[config.mk]
export PLATFORM = ihp-sg13g2
export DESIGN_NAME = rpn_stack_core_flat
export DESIGN_NICKNAME = d
export VERILOG_FILES = /design/src/rtl/rpn_stack_core_if.sv /design/src/rtl/rpn_stack_core.sv /design/src/flat_wrapper.sv
export SDC_FILE = /design/constraint.sdc
export NUM_CORES = 1
export LEC_CHECK = 0
export ABC_CLOCK_PERIOD_IN_PS = 7200
export BUFFER_PORTS_ARGS = -buffer_cell sg13g2_buf_2
export CAP_MARGIN = 20
export CORE_MARGIN = 22
export CORE_UTILIZATION = 45
export CTS_CLUSTER_SIZE = 5
export DETAILED_ROUTE_END_ITERATION = 12
export PLACE_DENSITY = 0.61
export SKIP_CTS_REPAIR_TIMING = 1
export SLEW_MARGIN = 15
export SYNTH_ARGS = -nofsm -noshare
export SYNTH_HDL_FRONTEND = slang
export SYNTH_SLANG_ARGS = --single-unit
[constraint.sdc]
create_clock -name clk -period 7.2 [get_ports clk]
set_input_delay 2.16 -clock clk [delete_from_list [all_inputs] [get_ports clk]]
set_output_delay 2.16 -clock clk [all_outputs]
set_load 0.05 [all_outputs]
[src/rtl/rpn_stack_core_if.sv]
// Command/status bundle between the calculator front end and the RPN core.
//   master: drives data_in and the one-cycle command pulses, observes status.
//   slave : the core; samples commands, drives top/count/flags.
//   data_in            8-bit DIP operand
//   push/add/mul/pop/clear  one-cycle command pulses
//   top, count         top-of-stack value and entry count
//   empty/single/full  decoded from count
//   busy               arithmetic in flight
//   ovf/unf            sticky overflow / underflow
interface rpn_stack_core_if #(
    parameter int WIDTH = 16,
    parameter int DEPTH = 8
);
    localparam int CW = $clog2(DEPTH + 1);

    logic [7:0]       data_in;
    logic             push;
    logic             add;
    logic             mul;
    logic             pop;
    logic             clear;
    logic [WIDTH-1:0] top;
    logic [CW-1:0]    count;
    logic             empty;
    logic             single;
    logic             full;
    logic             busy;
    logic             ovf;
    logic             unf;

    modport master (
        output data_in, push, add, mul, pop, clear,
        input  top, count, empty, single, full, busy, ovf, unf
    );

    modport slave (
        input  data_in, push, add, mul, pop, clear,
        output top, count, empty, single, full, busy, ovf, unf
    );
endinterface

[src/rtl/rpn_stack_core.sv]
// Reverse-Polish stack core. The top entry lives in its own register so the
// display sees it directly; the entries below it sit in mem[0..DEPTH-2], with
// mem[count-2] being next-on-stack. add/mul take two cycles: the first latches
// NOS and the opcode, the second (EXEC) writes the result.
//   clk    rising-edge clock
//   reset  asynchronous, active-low
//   bus    rpn_stack_core_if slave: commands in, top/count/status out
module rpn_stack_core #(
    parameter int WIDTH = 16,
    parameter int DEPTH = 8
) (
    input  logic           clk,
    input  logic           reset,
    rpn_stack_core_if.slave bus
);
    localparam int CW = $clog2(DEPTH + 1);
    localparam int IW = (DEPTH > 2) ? $clog2(DEPTH - 1) : 1;

    typedef enum logic {IDLE, EXEC} state_t;

    state_t           state, state_nxt;
    logic [WIDTH-1:0] top_q;
    logic [WIDTH-1:0] nos_q;
    logic [CW-1:0]    cnt_q;
    logic             op_mul_q;
    logic             ovf_q;
    logic             unf_q;
    logic             busy;
    logic [WIDTH-1:0] mem [DEPTH-1];

    // One-hot priority decode: clear > push > add > mul > pop.
    logic do_push, do_add, do_mul, do_pop;
    assign do_push = bus.push & ~bus.clear;
    assign do_add  = bus.add  & ~bus.clear & ~bus.push;
    assign do_mul  = bus.mul  & ~bus.clear & ~bus.push & ~bus.add;
    assign do_pop  = bus.pop  & ~bus.clear & ~bus.push & ~bus.add & ~bus.mul;

    logic can_push, has_two, has_one, accept_arith, mem_we;
    assign can_push = (cnt_q < CW'(DEPTH));
    assign has_two  = (cnt_q >= CW'(2));
    assign has_one  = (cnt_q != '0);
    assign accept_arith = (state == IDLE) && (do_add || do_mul) && has_two;
    // Push with a non-empty stack spills the old top into the array.
    assign mem_we = (state == IDLE) && do_push && can_push && has_one;

    logic [IW-1:0] wr_idx, rd_idx;
    assign wr_idx = IW'(cnt_q - CW'(1));
    assign rd_idx = IW'(cnt_q - CW'(2));

    // Both ops are taken modulo 2^WIDTH: the WIDTH-bit context drops the
    // carry and the upper half of the product.
    logic [WIDTH-1:0] alu;
    assign alu = op_mul_q ? nos_q * top_q : nos_q + top_q;

    // State register
    always_ff @(posedge clk or negedge reset) begin
        if (!reset) state <= IDLE;
        else        state <= state_nxt;
    end

    // Next-state logic
    always_comb begin
        state_nxt = state;
        case (state)
            IDLE:    if (accept_arith) state_nxt = EXEC;
            EXEC:    state_nxt = IDLE;
            default: state_nxt = IDLE;
        endcase
        if (bus.clear) state_nxt = IDLE;
    end

    // FSM outputs
    always_comb begin
        busy = 1'b0;
        if (state == EXEC) busy = 1'b1;
    end

    // Datapath and sticky flags
    always_ff @(posedge clk or negedge reset) begin
        if (!reset) begin
            top_q    <= '0;
            nos_q    <= '0;
            cnt_q    <= '0;
            op_mul_q <= 1'b0;
            ovf_q    <= 1'b0;
            unf_q    <= 1'b0;
        end else if (bus.clear) begin
            top_q <= '0;
            cnt_q <= '0;
            ovf_q <= 1'b0;
            unf_q <= 1'b0;
        end else if (state == EXEC) begin
            // Anything other than clear is dropped while executing.
            top_q <= alu;
            cnt_q <= cnt_q - CW'(1);
        end else if (do_push) begin
            if (can_push) begin
                top_q <= WIDTH'(bus.data_in);
                cnt_q <= cnt_q + CW'(1);
            end else begin
                ovf_q <= 1'b1;
            end
        end else if (do_add || do_mul) begin
            if (has_two) begin
                nos_q    <= mem[rd_idx];
                op_mul_q <= do_mul;
            end else begin
                unf_q <= 1'b1;
            end
        end else if (do_pop) begin
            if (has_one) begin
                top_q <= has_two ? mem[rd_idx] : '0;
                cnt_q <= cnt_q - CW'(1);
            end else begin
                unf_q <= 1'b1;
            end
        end
    end

    // Stack body is never reset: reads are always qualified by count.
    always_ff @(posedge clk) begin
        if (reset && !bus.clear && mem_we) mem[wr_idx] <= top_q;
    end

    assign bus.top    = top_q;
    assign bus.count  = cnt_q;
    assign bus.empty  = (cnt_q == '0);
    assign bus.single = (cnt_q == CW'(1));
    assign bus.full   = (cnt_q == CW'(DEPTH));
    assign bus.busy   = busy;
    assign bus.ovf    = ovf_q;
    assign bus.unf    = unf_q;
endmodule
[src/flat_wrapper.sv]
// flat-port wrapper written by rule: the top's interface ports become plain ports
module rpn_stack_core_flat 
#(
    parameter int WIDTH = 16,
    parameter int DEPTH = 8
)
  (clk, reset, bus_data_in, bus_push, bus_add, bus_mul, bus_pop, bus_clear, bus_top, bus_count, bus_empty, bus_single, bus_full, bus_busy, bus_ovf, bus_unf);
  rpn_stack_core_if #(.WIDTH(WIDTH), .DEPTH(DEPTH)) bus_i ();
  input  logic clk;
  input  logic reset;
  input wire logic [$bits(bus_i.data_in)-1:0] bus_data_in;
  input wire logic [$bits(bus_i.push)-1:0] bus_push;
  input wire logic [$bits(bus_i.add)-1:0] bus_add;
  input wire logic [$bits(bus_i.mul)-1:0] bus_mul;
  input wire logic [$bits(bus_i.pop)-1:0] bus_pop;
  input wire logic [$bits(bus_i.clear)-1:0] bus_clear;
  output wire logic [$bits(bus_i.top)-1:0] bus_top;
  output wire logic [$bits(bus_i.count)-1:0] bus_count;
  output wire logic [$bits(bus_i.empty)-1:0] bus_empty;
  output wire logic [$bits(bus_i.single)-1:0] bus_single;
  output wire logic [$bits(bus_i.full)-1:0] bus_full;
  output wire logic [$bits(bus_i.busy)-1:0] bus_busy;
  output wire logic [$bits(bus_i.ovf)-1:0] bus_ovf;
  output wire logic [$bits(bus_i.unf)-1:0] bus_unf;
  assign bus_i.data_in = bus_data_in;
  assign bus_i.push = bus_push;
  assign bus_i.add = bus_add;
  assign bus_i.mul = bus_mul;
  assign bus_i.pop = bus_pop;
  assign bus_i.clear = bus_clear;
  assign bus_top = bus_i.top;
  assign bus_count = bus_i.count;
  assign bus_empty = bus_i.empty;
  assign bus_single = bus_i.single;
  assign bus_full = bus_i.full;
  assign bus_busy = bus_i.busy;
  assign bus_ovf = bus_i.ovf;
  assign bus_unf = bus_i.unf;
  rpn_stack_core #(.WIDTH(WIDTH), .DEPTH(DEPTH)) u_core (.clk(clk), .reset(reset), .bus(bus_i));
endmodule
==> summary.md, run 1 <==
| Metric | Value |
|---|---|
| Die Span X | around 270 um |
| DIE AREA | roughly 75000 sq um |
| Max-Slew Margin vs Limit | approximately 75% |
| Internal power contribution | 2.49 mW |
| Number of buffers inserted during clock tree synthesis | approximately 50 |
| Capture point of the worst path | u_core.bus.top[15] |
| Clock input transition at the sequential cells of the worst setup and hold paths | 0.03 ns |
| Sequential-to-total area share from yosys stat | 31.4% |
| Sum Neg Setup Slack | 0 ns |
| Leak Pwr | about 1800 nW |
| Run status | finished, violations left |
| Sequential cell fraction of total power | 38.6% |
| Worst setup path class | flop to flop |
| Crit path launch type | flop |
| Non-Filler Cell Area, Final | 25800 sq um |
| Number of clock sinks | ~150 |
| Routed vias/inst | 6.09 |
| Initial antenna violation count | 0 |
| Nature of the critical path endpoint | flop |
| Proportion of layout cells with a drive suffix above 1 | under 10% |
| Peak supply drop | between 3 and 4 mV |
| Detailed-route wire length per cell | between 20 and 30 um |
| Data required time of the critical path | about 7.4 ns |
| Worst endpoint data arrival time | 4.16 ns |
| Placed cell count | roughly 1800 |
| Tap Count | 0 |
| Area after DPL | 24200 sq um |
| Count of antenna-violating nets left after detailed routing | 0 |
| Number of optimization iterations in the first detailed-route pass | 5 |
| Post-synthesis area per instance | 14.4 sq um |
| Clock Power Share | 26.0% |
| # IOs | 41 |
| Insertion delay to the later sink of the worst-skew pair | approximately 0.37 ns |
| Violations in the final reports | fanout limit |
| Number of warnings reported in the yosys synthesis log | 1 |
| Share of total power in combinational logic | a little over a third |
| Maximum clock skew at final layout | approximately 0.0060 ns |
| Register-to-register setup slack | about 3.3 ns |
| RSZ-0062 raised after global routing | no |
| Switching power share of the total | 32.1% |
| Clock tree from TritonCTS | done |
| Startpoint of the worst-slack reg-to-reg timing path | u_core.nos_q[2] |
| Worst hold-check slack | around 0.28 ns |
| Seq cells post-synth | 152 |
| CTS root buffer | sg13g2_buf_8 |
| Worst Max-Slew Pin Slew | ~0.63 ns |
| Combined global-route utilization of all metal layers | under 10% |
| Final setup vio count | 0 |
| Die span in y | around 270 um |
| Minimum clock period | between 3 and 4 ns |
| Area of the placeable core | roughly 52000 sq um |
| Final design utilization | 49.6% |
| Final non-filler cell total | 1824 |
| Total count of max-transition violations in the final report | 0 |
| Count of input and output buffers | 40 |
| Number of H-tree levels | 5 |
| Detailed-route wire length | around 46000 um |
| Period utilisation layout | between 50% and 60% |
| Length in cells of the worst reg-to-reg path | 23 |
| Vias | roughly 11000 |
| # diodes | 0 |
| Kind of path behind the tightest hold check | flop to flop |
| Number of global-route vias before repair | ~11000 |
| Yosys top cell by area | sg13g2_dfrbpq_1 |
| Max clock buf depth | 3 |
| Final Hold Fails | 0 |
| Share of Yosys cell area claimed by the top area cell type | between 30% and 40% |
| Pins over their fanout limit | 1 |
| Max capacitance violation total | 0 |
| Core Rows | 60 |
| Layout area overhead | 8.72% |
| Global-route wire length before repair | approximately 73000 um |
| Synth unique cells | 37 |
| Top cells by area, synth | sg13g2_dfrbpq_1, sg13g2_xnor2_1, sg13g2_mux2_1, sg13g2_nand2_1, sg13g2_o21ai_1 |
| Starting DRC count in detailed routing | 501 |
| Reg2Reg Capture Point | u_core.bus.top[15] |
| Post-synthesis instance total | 1648 |
| Sum of net half-perimeters after detailed placement | around 37000 um |
| DR DRC count | 0 |
| GPL Wtd Cong | 0.457 |
| Largest net degree at the start of global routing | 17 |
| Critical Path Start | u_core.nos_q[2] |
| Nets | about 1800 |
| Pwr dens | between 100 and 150 nW/um^2 |
| Initial Util | between 40% and 50% |
| Post-Syn Area | ~24000 sq um |
| Critical path fanouts, max | 8 |
| Sw power | 1.18 mW |
| Sum of overflow across all layers after global routing | 0 |
| Fmax achieved | between 200 and 300 MHz |
==> cells in the mapped netlist, drive strengths merged <==
| cell | count |
|---|---|
| or3 | 2 |
| nand2 | 244 |
| dfrbpq | 152 |
| nand3 | 30 |
| a21o | 21 |
| nand4 | 17 |
| xnor2 | 182 |
| a221oi | 27 |
| tiehi | 1 |
| nor2b | 32 |
| buf | 168 |
| and4 | 2 |
| o21ai | 147 |
| mux2 | 140 |
| nor4 | 6 |
| nor3 | 23 |
| a21oi | 95 |
| and2 | 50 |
| xor2 | 60 |
| or4 | 1 |
| a22oi | 30 |
| and3 | 7 |
| inv | 32 |
| nor2 | 102 |
| nand3b | 6 |
| mux4 | 11 |
| or2 | 32 |
| nand2b | 28 |
==> state kept, by name, indices dropped and copies added (netlist names) <==
register          flops
u_core.bus.count      4
u_core.bus.ovf        1
u_core.bus.top       16
u_core.bus.unf        1
u_core.mem          112
u_core.nos_q         16
u_core.op_mul_q       1
u_core.state          1
==> layout make-up <==
cell class              count  area [sq um]
tie cells                 112           813
multi-input cells        1295         14500
clock buffers              49          1500
fillers                  3067         26300
repair buffers            176          1350
clock inverters             8          43.5
flip-flops and latches    152          7450
inverters                  32           174
==> worst min path at each step <==
stage	from	cells past startpoint	to
after floorplan	u_core.mem[3][3]	2	u_core.mem[3][3]
after global placement	u_core.mem[1][14]	2	u_core.mem[1][14]
after detailed placement	u_core.mem[3][14]	2	u_core.mem[3][14]
after CTS	u_core.mem[3][14]	2	u_core.mem[3][14]
after global routing	u_core.bus.ovf	2	u_core.bus.ovf
final	u_core.mem[3][14]	2	u_core.mem[3][14]
==> power by group through the flow <==
stage / Clock (mW) / Sequential, mW / Combinational (mW)
5_1_grt: 0.995 / 1.43 / 1.43
4_1_cts: 0.956 / 1.42 / 1.30
3_5_place_dp: 0 / 1.43 / 1.29
3_3_place_gp: 0 / 1.42 / 1.28
2_1_floorplan: 0 / 1.41 / 1.05
6_report: 0.952 / 1.42 / 1.30
==> per-layer routing <==
layer   GRT usage [%]  vias to the layer above  wire length, um
Metal1              -                     5878                -
Metal5              0                        -                3
Metal2           20.3                     5048            24700
Metal3           13.0                      187            20000
Metal4              0                        2             1030
==> cell usage in the layout, fill, tap and decap left out, drive strengths merged, types with 11 or more instances in the layout <==
cell type / netlist / final
a21o: 21 / 21
a21oi: 95 / 95
a221oi: 27 / 27
a22oi: 30 / 30
and2: 50 / 50
buf: 168 / 225
dfrbpq: 152 / 152
inv: 32 / 40
mux2: 140 / 140
mux4: 11 / 11
nand2: 244 / 244
nand2b: 28 / 28
nand3: 30 / 30
nand4: 17 / 17
nor2: 102 / 102
nor2b: 32 / 32
nor3: 23 / 23
o21ai: 147 / 147
or2: 32 / 32
tiehi: 1 / 112
xnor2: 182 / 182
xor2: 60 / 60
==> critical path: stages, from the launching register on <==
cell	delay [ns]
sg13g2_dfrbpq_1	0.25
sg13g2_buf_1	0.20
sg13g2_buf_1	0.20
sg13g2_buf_1	0.23
sg13g2_nand2_1	0.14
sg13g2_xnor2_1	0.14
sg13g2_xnor2_1	0.19
sg13g2_nand2b_1	0.18
sg13g2_a21oi_1	0.15
sg13g2_xnor2_1	0.15
sg13g2_xnor2_1	0.18
sg13g2_a221oi_1	0.11
sg13g2_a221oi_1	0.11
sg13g2_o21ai_1	0.14
sg13g2_xnor2_1	0.19
sg13g2_nor3_1	0.14
sg13g2_a21o_2	0.14
sg13g2_o21ai_1	0.08
sg13g2_o21ai_1	0.12
sg13g2_nand4_1	0.14
sg13g2_a221oi_1	0.17
sg13g2_xnor2_1	0.19
sg13g2_nand3_1	0.14
sg13g2_a22oi_1	0.11
==> metrics by stage <==
| step | setup WS, ns | power, mW |
|---|---|---|
| after floorplan | 3.53 | 2.46 |
| after global placement | 3.14 | 2.70 |
| after detailed placement | 3.08 | 2.72 |
| after CTS | 3.28 | 3.67 |
| after global routing | 2.85 | 3.85 |
| final | 3.27 | 3.67 |
==> kinds of logic (layout without fill, tap and decap cells) <==
logic type	after synthesis	in the layout	share of synthesized area, %
buf+inv	200	265	7.63
simple gates	582	582	20.2
compound gates	320	320	13.4
other cells	1	112	0.0306
flops	152	152	31.4
xor+xnor	242	242	14.8
mux	151	151	12.5
Note: power is estimated with default switching activity, not from simulation.
==> run 2: changes to the inputs <==
--- a/config.mk
+++ b/config.mk
@@ -5,14 +5,14 @@
 export SDC_FILE = /design/constraint.sdc
 export NUM_CORES = 1
 export LEC_CHECK = 0
-export ABC_CLOCK_PERIOD_IN_PS = 7200
+export ABC_CLOCK_PERIOD_IN_PS = 3400
 export BUFFER_PORTS_ARGS = -buffer_cell sg13g2_buf_2
 export CAP_MARGIN = 20
 export CORE_MARGIN = 22
 export CORE_UTILIZATION = 45
 export CTS_CLUSTER_SIZE = 5
 export DETAILED_ROUTE_END_ITERATION = 12
-export PLACE_DENSITY = 0.61
+export PLACE_DENSITY = 0.64
 export SKIP_CTS_REPAIR_TIMING = 1
 export SLEW_MARGIN = 15
 export SYNTH_ARGS = -nofsm -noshare
==> constraint.sdc (replaced) <==
create_clock -name clk -period 3.4 [get_ports clk]
set_input_delay 1.02 -clock clk [delete_from_list [all_inputs] [get_ports clk]]
set_output_delay 1.02 -clock clk [all_outputs]
set_load 0.05 [all_outputs]
==> summary.md, run 2 (same netlist as run 1, synthesis figures left out) <==
| Metric | Value |
|---|---|
| Count of input and output buffers | 40 (unchanged) |
| Tap Count | 0 (unchanged) |
| Crit path launch type | flop |
| Peak supply drop | 4.40 mV (+17%) |
| Violations in the final reports | fanout limit |
| GPL Wtd Cong | 0.459 (+0.33%) |
| Area after DPL | 24800 sq um (+2.2%) |
| # diodes | 0 (unchanged) |
| Detailed-route wire length | 48600 um (+6.3%) |
| Detailed-route wire length per cell | 24.5 um (-2.2%) |
| Final Hold Fails | 0 (unchanged) |
| Setup slack at placement | -0.0374 ns (-3.11 ns) |
| Leak Pwr | 1670 nW (-5.6%) |
| Number of clock sinks | 152 (unchanged) |
| Non-Filler Cell Area, Final | 27400 sq um (+6.3%) |
| Initial antenna violation count | 0 (unchanged) |
| Worst setup path class | flop to flop |
| Max-Slew Margin vs Limit | 74.3% (-0.75 points) |
| Kind of path behind the tightest hold check | flop to flop |
| Total count of max-transition violations in the final report | 0 (unchanged) |
| Maximum clock skew at final layout | 0.0105 ns (+0.00448 ns) |
| CTS root buffer | sg13g2_buf_8 |
| DR DRC count | 0 (unchanged) |
| Clock tree from TritonCTS | done |
| Number of buffers inserted during clock tree synthesis | 49 (unchanged) |
| Critical path fanouts, max | 6 (-2) |
| Area of the placeable core | 52000 sq um (unchanged) |
| Leading cell type in the layout, fill and taps excluded | sg13g2_buf_1 |
| Nets | 1992 (+8.7%) |
| Proportion of layout cells with a drive suffix above 1 | 9.98% (+4.5 points) |
| Core Rows | 60 (unchanged) |
| RSZ-0062 raised after global routing | yes |
| Leading cell types in the layout, fill and taps excluded | sg13g2_buf_1, sg13g2_nand2_1, sg13g2_xnor2_1 |
| Max capacitance violation total | 0 (unchanged) |
| Number of optimization iterations in the first detailed-route pass | 5 (unchanged) |
| Fmax achieved | 302 MHz (+18%) |
| Minimum clock period | 3.31 ns (-0.612 ns) |
| Period utilisation layout | 97.5% (+43 points) |
| Vias | 11900 (+7.0%) |
| Pwr dens | 297 nW/um^2 (+110%) |
| Design Power | 8.14 mW (+120%) |
| Largest net degree at the start of global routing | 17 (unchanged) |
| Number of global-route vias before repair | 11300 (+0.17%) |
| Sum of net half-perimeters after detailed placement | 37900 um (+2.8%) |
| Max clock buf depth | 3 (unchanged) |
| Initial Util | 45.6% (unchanged) |
| Worst hold-check slack | 0.277 ns (-0.00707 ns) |
| Global-route wire length before repair | 74000 um (+2.0%) |
| Die Span X | 274 um (unchanged) |
| Worst Max-Slew Pin Slew | 0.645 ns (+0.0189 ns) |
| Clock input transition at the sequential cells of the worst setup and hold paths | 0.03 ns (about the same) |
| Data required time of the critical path | 3.63 ns (-3.80 ns) |
| Biggest register | u_core.mem |
| Routed vias/inst | 6.00 (-1.6%) |
| Number of H-tree levels | 5 (unchanged) |
| Worst endpoint data arrival time | 3.55 ns (-0.61 ns) |
| Sum of overflow across all layers after global routing | 0 (unchanged) |
| Count of antenna-violating nets left after detailed routing | 0 (unchanged) |
| # IOs | 41 (unchanged) |
| Die span in y | 274 um (unchanged) |
| Flip-flop count of the largest register, all copies and words added | 112 (unchanged) |
| Layout area overhead | 15.6% |
| Starting DRC count in detailed routing | 705 (+41%) |
| Filler Cells Inserted | 3043 (-0.78%) |
| Smallest setup slack after layout | 0.0860 ns (-3.19 ns) |
| Final design utilization | 52.7% (+3.1 points) |
| DIE AREA | 74800 sq um (unchanged) |
| Final setup vio count | 0 (unchanged) |
| Nature of the critical path endpoint | flop |
| Combined global-route utilization of all metal layers | 8.40% (+0.26 points) |
| Pins over their fanout limit | 1 (unchanged) |
| Run status | finished, violations left |
| Insertion delay to the later sink of the worst-skew pair | 0.38 ns (about the same) |
run 2: changes by cell type in the layout (fill, tap and decap cells not counted), sizes merged:
cell,delta
buf,+159
run 2: layout make-up:
type                    count  area [sq um]  area share, %
tie cells                 112           813           2.97
inverters                  32           176          0.642
flip-flops and latches    152          7480           27.3
clock inverters             8          43.5          0.159
clock buffers              49          1500           5.49
multi-input cells        1295         14600           53.2
repair buffers            335          2810           10.2
run 2: per-layer routing:
metal   wire length, um  share of wire [%]  GRT usage (%)  vias up
Metal1                -                  -              -     6199
Metal2            26900                 55           22.0     5387
Metal3            20000                 41           12.6      304
Metal4             1690                3.5              0        0
Metal5                0                  0              0        -
run 2: power breakdown:
part           internal, mW  switching (mW)
Clock                  1.40           0.613
Sequential             2.81           0.205
Combinational          1.32            1.79
Total                  5.54            2.61
run 2: per-stage QoR:
step | instances | TNS (ns)
after detailed placement | 1828 | -0.0374
after CTS | 1885 | -0.0723
final | 1983 | 0
after global routing | 1983 | -0.348
after global placement | 1828 | 0
after floorplan | 1759 | 0
run 2: critical path: stages (launching register included):
cell and delay, ns:
sg13g2_dfrbpq_2 0.20, sg13g2_buf_2 0.11, sg13g2_nand2_1 0.09, sg13g2_o21ai_1 0.21, sg13g2_xor2_1 0.23, sg13g2_nor2_1 0.07
sg13g2_mux2_1 0.13, sg13g2_a221oi_1 0.09, sg13g2_buf_2 0.12, sg13g2_xnor2_1 0.10, sg13g2_xnor2_1 0.12, sg13g2_buf_2 0.12
sg13g2_mux2_1 0.16, sg13g2_or4_1 0.21, sg13g2_nand3_1 0.07, sg13g2_nand4_1 0.12, sg13g2_buf_4 0.12, sg13g2_a21o_2 0.15
sg13g2_o21ai_1 0.13, sg13g2_nand2_1 0.09, sg13g2_nand4_1 0.06, sg13g2_a221oi_1 0.08, sg13g2_xnor2_1 0.16, sg13g2_nand3_1 0.12
sg13g2_a22oi_1 0.11
run 2: final timing paths:
check	startpoint	endpoint	slack (ns)	cells past startpoint
hold / removal	u_core.bus.ovf	u_core.bus.ovf	0.28	2
hold reg to reg	u_core.bus.ovf	u_core.bus.ovf	0.28	2
max in group asynchronous	reset	u_core.nos_q[9]	1.79	4
setup reg to reg	u_core.nos_q[4]	u_core.bus.top[15]	0.09	24
min in group asynchronous	reset	u_core.bus.count[1]	0.86	1
setup / recovery	u_core.nos_q[4]	u_core.bus.top[15]	0.09	24
